File: config.mk
export PLATFORM = asap7
export DESIGN_NAME = rr_mux_arbiter_04
export DESIGN_NICKNAME = d
export VERILOG_FILES = /design/src/rtl/rr_mux_arbiter_04.sv
export SDC_FILE = /design/constraint.sdc
export NUM_CORES = 1
export LEC_CHECK = 0
export BUFFER_PORTS_ARGS = -buffer_cell BUFx2_ASAP7_75t_R
export CAP_MARGIN = 10
export CORE_MARGIN = 1.2
export CORE_UTILIZATION = 50
export CORNER = BC
export DETAILED_ROUTE_END_ITERATION = 10
export GPL_ROUTABILITY_DRIVEN = 0
export PLACE_DENSITY = 0.77
export SLEW_MARGIN = 5
export SYNTH_ARGS = -nofsm -noshare
export SYNTH_HDL_FRONTEND = slang
export SYNTH_SLANG_ARGS = --single-unit
File: constraint.sdc
# times in ps, capacitances in fF
create_clock -name clk -period 720 [get_ports clk]
set_input_delay 144 -clock clk [delete_from_list [all_inputs] [get_ports clk]]
set_output_delay 144 -clock clk [all_outputs]
set_load 2 [all_outputs]
File: src/rtl/rr_mux_arbiter_04.sv
// rr_mux_arbiter_04
// Four-way round-robin arbiter with a registered output mux. The block captures
// the winning requester's data word into a single output register and holds it
// until the sink accepts it. On an accepting cycle it can capture the next
// winner in the same cycle, so the output can carry one word per clock.
//
// Ports
//   clk    : rising-edge clock
//   rst    : asynchronous, active-high reset
//   req    : request vector (bit0=a, bit1=b, bit2=c, bit3=d)
//   a..d   : requester data words, WIDTH bits each
//   ready  : sink accepts out when valid is high
//   out    : registered data word of the granted requester
//   valid  : out holds a word that has not been accepted yet
//   sel    : index of the current or last granted requester
//   gnt    : one-hot pulse, high for one cycle after each capture
//
// state | meaning
// IDLE  | no word held; valid=0; waiting for an eligible request
// BUSY  | word held in out; valid=1; waiting for ready
module rr_mux_arbiter_04 #(
  parameter int WIDTH = 4
) (
  input  logic             clk,
  input  logic             rst,
  input  logic [3:0]       req,
  input  logic [WIDTH-1:0] a,
  input  logic [WIDTH-1:0] b,
  input  logic [WIDTH-1:0] c,
  input  logic [WIDTH-1:0] d,
  input  logic             ready,
  output logic [WIDTH-1:0] out,
  output logic             valid,
  output logic [1:0]       sel,
  output logic [3:0]       gnt
);

  typedef enum logic {IDLE, BUSY} state_t;

  state_t           state;
  logic [1:0]       last;
  logic [3:0]       elig;
  logic [1:0]       base;
  logic [1:0]       idx;
  logic [1:0]       win;
  logic             found;
  logic [WIDTH-1:0] win_word;

  // Masking with gnt stops a requester from being captured a second time
  // in the cycle where it sees its grant and has not yet dropped req.
  // On an accepting BUSY cycle, last is about to become sel, so the search
  // starts from sel to arbitrate from the updated pointer.
  always_comb begin
    elig  = req & ~gnt;
    base  = (state == BUSY) ? sel : last;
    found = 1'b0;
    win   = base;
    idx   = base;
    for (int k = 1; k <= 4; k++) begin
      idx = base + 2'(k);
      if (!found && elig[idx]) begin
        found = 1'b1;
        win   = idx;
      end
    end
  end

  always_comb begin
    case (win)
      2'd0:    win_word = a;
      2'd1:    win_word = b;
      2'd2:    win_word = c;
      default: win_word = d;
    endcase
  end

  always_ff @(posedge clk or posedge rst) begin
    if (rst) begin
      state <= IDLE;
      last  <= 2'd3;
      out   <= '0;
      valid <= 1'b0;
      sel   <= 2'd0;
      gnt   <= 4'b0000;
    end else begin
      gnt <= 4'b0000;
      case (state)
        IDLE: begin
          if (found) begin
            out   <= win_word;
            sel   <= win;
            gnt   <= 4'b0001 << win;
            valid <= 1'b1;
            state <= BUSY;
          end
        end
        BUSY: begin
          if (ready) begin
            last <= sel;
            if (found) begin
              out   <= win_word;
              sel   <= win;
              gnt   <= 4'b0001 << win;
              valid <= 1'b1;
              state <= BUSY;
            end else begin
              valid <= 1'b0;
              state <= IDLE;
            end
          end
        end
        default: begin
          state <= IDLE;
          valid <= 1'b0;
        end
      endcase
    end
  end

endmodule

==> results of run 1 <==
==> final timing paths <==
| kind | end |
|---|---|
| min in group asynchronous | sel[0] |
| max in group asynchronous | last[1] |
| worst min register to register | last[1] |
| worst min-delay path | last[1] |
| worst max register to register | out[2] |
| worst max-delay path | out[1] |
==> layer usage <==
layer | GRT usage, % | wire (µm) | up-vias
M1 | - | - | 393
M2 | 13.42 | 101 | 503
M3 | 12.74 | 116 | 73
M4 | 3.110 | 27 | 20
M5 | 3.110 | 21 | 0
M6 | 0 | 0 | 0
M7 | 0 | 0 | -
==> state kept, by name (all words and copies together) (netlist names) <==
| signal | flops |
|---|---|
| state | 1 |
| out | 4 |
| valid | 1 |
| last | 2 |
| sel | 2 |
| gnt | 4 |
==> area by class of cell <==
cell class | count | area (µm²) | share of cell area (%)
Sequential cell | 14 | 5.307 | 32.47
Clock buffer | 3 | 0.2187 | 1.338
Tap cell | 34 | 0.9914 | 6.066
Inverter | 17 | 0.7727 | 4.728
Multi-Input combinational cell | 56 | 6.036 | 36.93
Tie cell | 14 | 0.6124 | 3.747
Timing Repair Buffer | 33 | 2.406 | 14.72
==> where the power goes <==
group          switching [mW]  leakage (nW)  internal, mW
Sequential             0.0100          1.63        0.0467
Combinational          0.0507          5.90        0.0531
Clock                 0.00880         0.130       0.00566
Total                  0.0695          7.66         0.105
==> stage by stage <==
step	util, %	area (µm²)	power [mW]
after floorplan	-	13.02	0.1434
after global placement	71.49	16.13	0.1606
after detailed placement	71.49	16.13	0.1617
after CTS	72.46	16.34	0.1760
after global routing	72.46	16.34	0.1829
final	72.46	16.34	0.1750
==> placed cells by master, fill, tap and decap left out, types with 2 or more instances in the layout <==
cell type and n:
AND2x2 6, OR2x2 2, TIEHIx1 14, INVx1 16, OAI21x1 2, NOR2x1 2, AO222x2 4, NAND2x1 8
DFFASRHQNx1 14, AOI21x1 3, BUFx2 36, AO21x2 4, OA21x2 6, AO21x1 7, AND3x1 2, AO32x1 3
==> synthesized netlist by cell type <==
cell type	n	area share, %
AO222x2	4	5.6
TIEHIx1	1	0.35
BUFx6f	2	2.3
AND3x2	1	0.82
OR2x2	2	1.4
DFFASRHQNx1	14	43
AO21x2	4	3.3
INVx1	16	5.6
AOI221x1	1	1.6
AND3x1	2	1.4
NOR2x1	2	1.4
OA211x2	1	0.94
AND2x4	1	1.2
OAI21x1	2	1.9
AO221x2	1	1.3
AND2x2	6	4.2
AO32x1	3	2.8
INVx3	1	0.59
AO21x1	7	4.9
OA22x2	1	1.2
AOI21x1	3	2.8
OA21x2	6	4.9
NAND2x1	8	5.6
AO221x1	1	1.2
==> critical path: stages <==
cell and delay [ps]:
BUFx2 12, NAND2x1 11, AND3x1 19, AO32x1 22, AOI221x1 31, AND3x1 32
AO222x2 33, AOI21x1 9
==> logic make-up after synthesis <==
family          count (synthesis)  synth area share (%)
simple gates                   22                 16.04
buf+inv                        19                 8.548
compound gates                 34                 32.44
flops                          14                 42.62
other cells                     1                0.3513
==> impl_metrics.csv, run 1 <==
group,metric,value,unit
cts,holdBufCountCts,0,
sta,setup_viol,0,
critical_path,cp.arrival,316,ps
cts,numCtsBuffers,3,
detailed_routing,routed-via-count,989,
finish,layout.nets,162,
floorplanning,die_y,7.390,µm
placed_design,dpl.cell_count,168,
global_routing,grt_use_total,6.590,%
floorplanning,die_x,7.390,µm
logic_synthesis,syn-instance-count,90,
critical_path,cp-end-kind,"flip-flop",
critical_path,startpoint,"req[0]",
sta,finalCriticalPeriod,298.6,ps
logic_synthesis,synth.distinct_cells,24,
sta,fmax,3349,MHz
sta,finalCritPeriodShare,41.48,%
finish,area_growth,31.27,%
finish,post_layout_nonfiller_instances,171,
finish,diodes,0,
critical_path,r2r_start,"state",
cts,numClockSinks,14,
sta,final.setup.worst_slack,421.4,ps
global_routing,grt_pass1_vias,1050,
critical_path,reg2regPathDepth,7,
finish,fillers,145,
power,power_density,10710,nW/µm²
detailed_routing,viasPerCell,5.784,
sta,hold_viol_final,0,
finish,drive_gt1_share,46.72,%
cts,cts_root_buf,"BUFx2",
sta,final_max_slew_viol_count,0,
critical_path,reg2reg_slack,470,ps
placed_design,dpl_worst_slack,390.1,ps
sta,setup-tns-final,0,ps
placed_design,io_buffers,33,
cts,cts.clk_slew.worst_paths,17,ps
detailed_routing,wirelength,267,µm
status,outcome,"complete, no violations",
run,cap_violations,0,
cts,cts_resized,0,
power,leakagePower,7.665,nW
floorplanning,dieArea,54.61,µm²
logic_synthesis,yosysSeqAreaShare,42.62,%
logic_synthesis,syn-cell-area,12.45,µm²
detailed_routing,drt_iter0_markers,16,
floorplanning,rows,17,
detailed_routing,ant_nets,0,
floorplanning,initial_utilization,55.20,%
global_routing,overflow,0,
critical_path,crit_fanout,7,
worst_hold_path,min_from,"last[1]",
logic_synthesis,synth_area_per_cell,0.1383,µm²
global_routing,grt_pass1_wl,442,µm
critical_path,critPathRequiredTime,737,ps
cts,cts_setup_buffers,0,
worst_hold_path,min_path_cells,2,
sta,slew_headroom,71.43,%
cts,clk_latency,31,ps
sta,finalClockSkew,1.768,ps
global_routing,grt_max_degree,15,
detailed_routing,drc,0,
placed_design,dp.final_hpwl,221.5,µm
power,ir_drop,4.079,mV
cts,ctsLongestPathBuffers,2,
detailed_routing,wire_per_inst,1.561,µm
critical_path,critPathKind,"input pin to flip-flop",
sta,rsz0062_at_grt,"no",
worst_hold_path,hold_path.class,"flip-flop to flip-flop",
cts,cts_tree,"done",
floorplanning,io-pin-count,34,
sta,whs,47.14,ps
logic_synthesis,yosys_warnings,1,
cts,h-tree-depth,1,
logic_synthesis,synth_seq_cells,14,
detailed_routing,firstDrtPassIters,2,
floorplanning,coreArea,22.56,µm²
sta,worstMarginPinSlew,91.41,ps
critical_path,start_kind,"input pin",
(Power assumes the default switching activity.)
==> run 2, diff against run 1 <==
==> constraint.sdc (replaced) <==
# times in ps, capacitances in fF
create_clock -name clk -period 280 [get_ports clk]
set_input_delay 56 -clock clk [delete_from_list [all_inputs] [get_ports clk]]
set_output_delay 56 -clock clk [all_outputs]
set_load 2 [all_outputs]
==> impl_metrics.csv, run 2 (synthesis gave the netlist of run 1 again) <==
group,metric,value,unit
sta,hold_viol_final,0,
critical_path,cp-end-kind,"flip-flop",
run,cap_violations,0,
detailed_routing,wirelength,281,µm
sta,finalCritPeriodShare,87.28,%
sta,worstMarginPinSlew,90.92,ps
cts,cts_tree,"done",
global_routing,grt_use_total,6.748,%
critical_path,critPathKind,"flip-flop to flip-flop",
cts,h-tree-depth,1,
critical_path,critPathTopFamily,"compound AO/OA/AOI/OAI gates",
critical_path,reg2regPathDepth,7,
floorplanning,die_y,7.390,µm
finish,diodes,0,
detailed_routing,wire_per_inst,1.634,µm
detailed_routing,drc,0,
detailed_routing,ant_nets,0,
cts,cts.clk_slew.worst_paths,18,ps
floorplanning,coreArea,22.56,µm²
sta,finalCriticalPeriod,244.4,ps
worst_hold_path,min_from,"b[1]",
global_routing,grt_pass1_vias,1039,
global_routing,grt_max_degree,15,
critical_path,cpPeakStageDelay,63,ps
floorplanning,die_x,7.390,µm
cts,cts_root_buf,"BUFx2",
critical_path,reg2reg_slack,36,ps
power,ir_drop,9.658,mV
worst_hold_path,hold-path-endpoint,"out[1]",
detailed_routing,drt_iter0_markers,31,
floorplanning,io-pin-count,34,
placed_design,post_dp_cell_area,16.21,µm²
worst_hold_path,min_path_cells,3,
cts,numClockSinks,14,
cts,holdBufCountCts,0,
critical_path,cp.arrival,262,ps
finish,drive_gt1_share,47.10,%
sta,setup_viol,0,
critical_path,slowest_stage,"DFFASRHQNx1",
detailed_routing,firstDrtPassIters,2,
power,leakagePower,7.731,nW
critical_path,path_cells,"AND2x4, AO21x2, AO32x1, AO221x2, AND3x2, AO222x2, AOI21x1",
placed_design,io_buffers,33,
cts,cts_resized,0,
power,power_density,28060,nW/µm²
cts,ctsLongestPathBuffers,2,
status,outcome,"complete, no violations",
cts,clk_latency,31,ps
finish,largestRegisters,"gnt: 4 flops, out: 4 flops",
finish,final_area,16.43,µm²
sta,rsz0062_at_grt,"no",
sta,setup-tns-final,0,ps
cts,numCtsBuffers,3,
detailed_routing,viasPerCell,6.157,
worst_hold_path,hold_path.class,"input pin to flip-flop",
finish,layout.nets,163,
critical_path,r2r_start,"state",
sta,slew_headroom,71.59,%
floorplanning,rows,17,
critical_path,r2r_end,"out[1]",
global_routing,grt_pass1_wl,460,µm
sta,final_max_slew_viol_count,0,
placed_design,dp.final_hpwl,231.5,µm
finish,final_common_cell,"BUFx2",
critical_path,path_buf_inv,0,
critical_path,crit_cells,7,
sta,fmax,4092,MHz
sta,finalClockSkew,1.788,ps
critical_path,critPathRequiredTime,298,ps
sta,whs,38.02,ps
critical_path,crit_fanout,6,
detailed_routing,routed-via-count,1059,
critical_path,start_kind,"flip-flop",
cts,cts_setup_buffers,0,
finish,final_cell_mix,"BUFx2 (36), INVx1 (16), DFFASRHQNx1 (14), TIEHIx1 (14), NAND2x1 (8)",
global_routing,overflow,0,
finish,area_growth,31.97,%
floorplanning,initial_utilization,55.20,%
floorplanning,dieArea,54.61,µm²
run 2: cell count changes in the layout (fill, tap and decap cells not counted), sizes merged:
| cell | change |
|---|---|
| BUF | +1 |
run 2: worst max-delay path by stage:
stage               startpoint  slack (ps)  endpoint
detailed placement       state          38    out[1]
CTS                      state          36    out[1]
finish                   state          36    out[1]
global route             state          30    out[1]
floorplan                state          43    out[1]
global placement         state          41    out[1]
run 2: power by group:
| group | total (mW) | leakage [nW] | switching (mW) | internal, mW |
|---|---|---|---|---|
| sequential | 0.147 | 1.63 | 0.0267 | 0.120 |
| combinational | 0.277 | 5.97 | 0.135 | 0.142 |
| clock | 0.0378 | 0.130 | 0.0232 | 0.0146 |
run 2: layout make-up:
| cell class | count | area, µm² |
|---|---|---|
| clock buffer | 3 | 0.2187 |
| inverter | 17 | 0.7727 |
| tap | 34 | 0.9914 |
| tie | 14 | 0.6124 |
| fill | 149 | 6.124 |
| timing repair buffer | 34 | 2.493 |
| sequential | 14 | 5.307 |
| multi-input combinational | 56 | 6.036 |
run 2: metal layers:
metal  up-vias  wire length, µm  GRT usage, %  share of wire, %
M5           0               20         2.700               7.1
M7           -                0             0                 0
M3          87              126         12.80                45
M1         395                -             -                 -
M2         556               99         13.97                35
M4          21               36         3.748                13
M6           0                0             0                 0
run 2: worst min-delay path, delay by kind of cell:
| kind | cells | cell delay [ps] |
|---|---|---|
| AOI/OAI and AO/OA | 2 | 15 |
| buffers and inverters | 1 | 11 |
run 2: stage by stage:
stage,util (%),setup slack (ps),total power [mW],std cells
floorplan,-,42.67,0.3687,103
global placement,71.88,40.76,0.4214,169
detailed placement,71.88,38.44,0.4252,169
CTS,72.85,35.58,0.4619,172
global route,72.85,30.25,0.4802,172
finish,72.85,35.61,0.4611,172
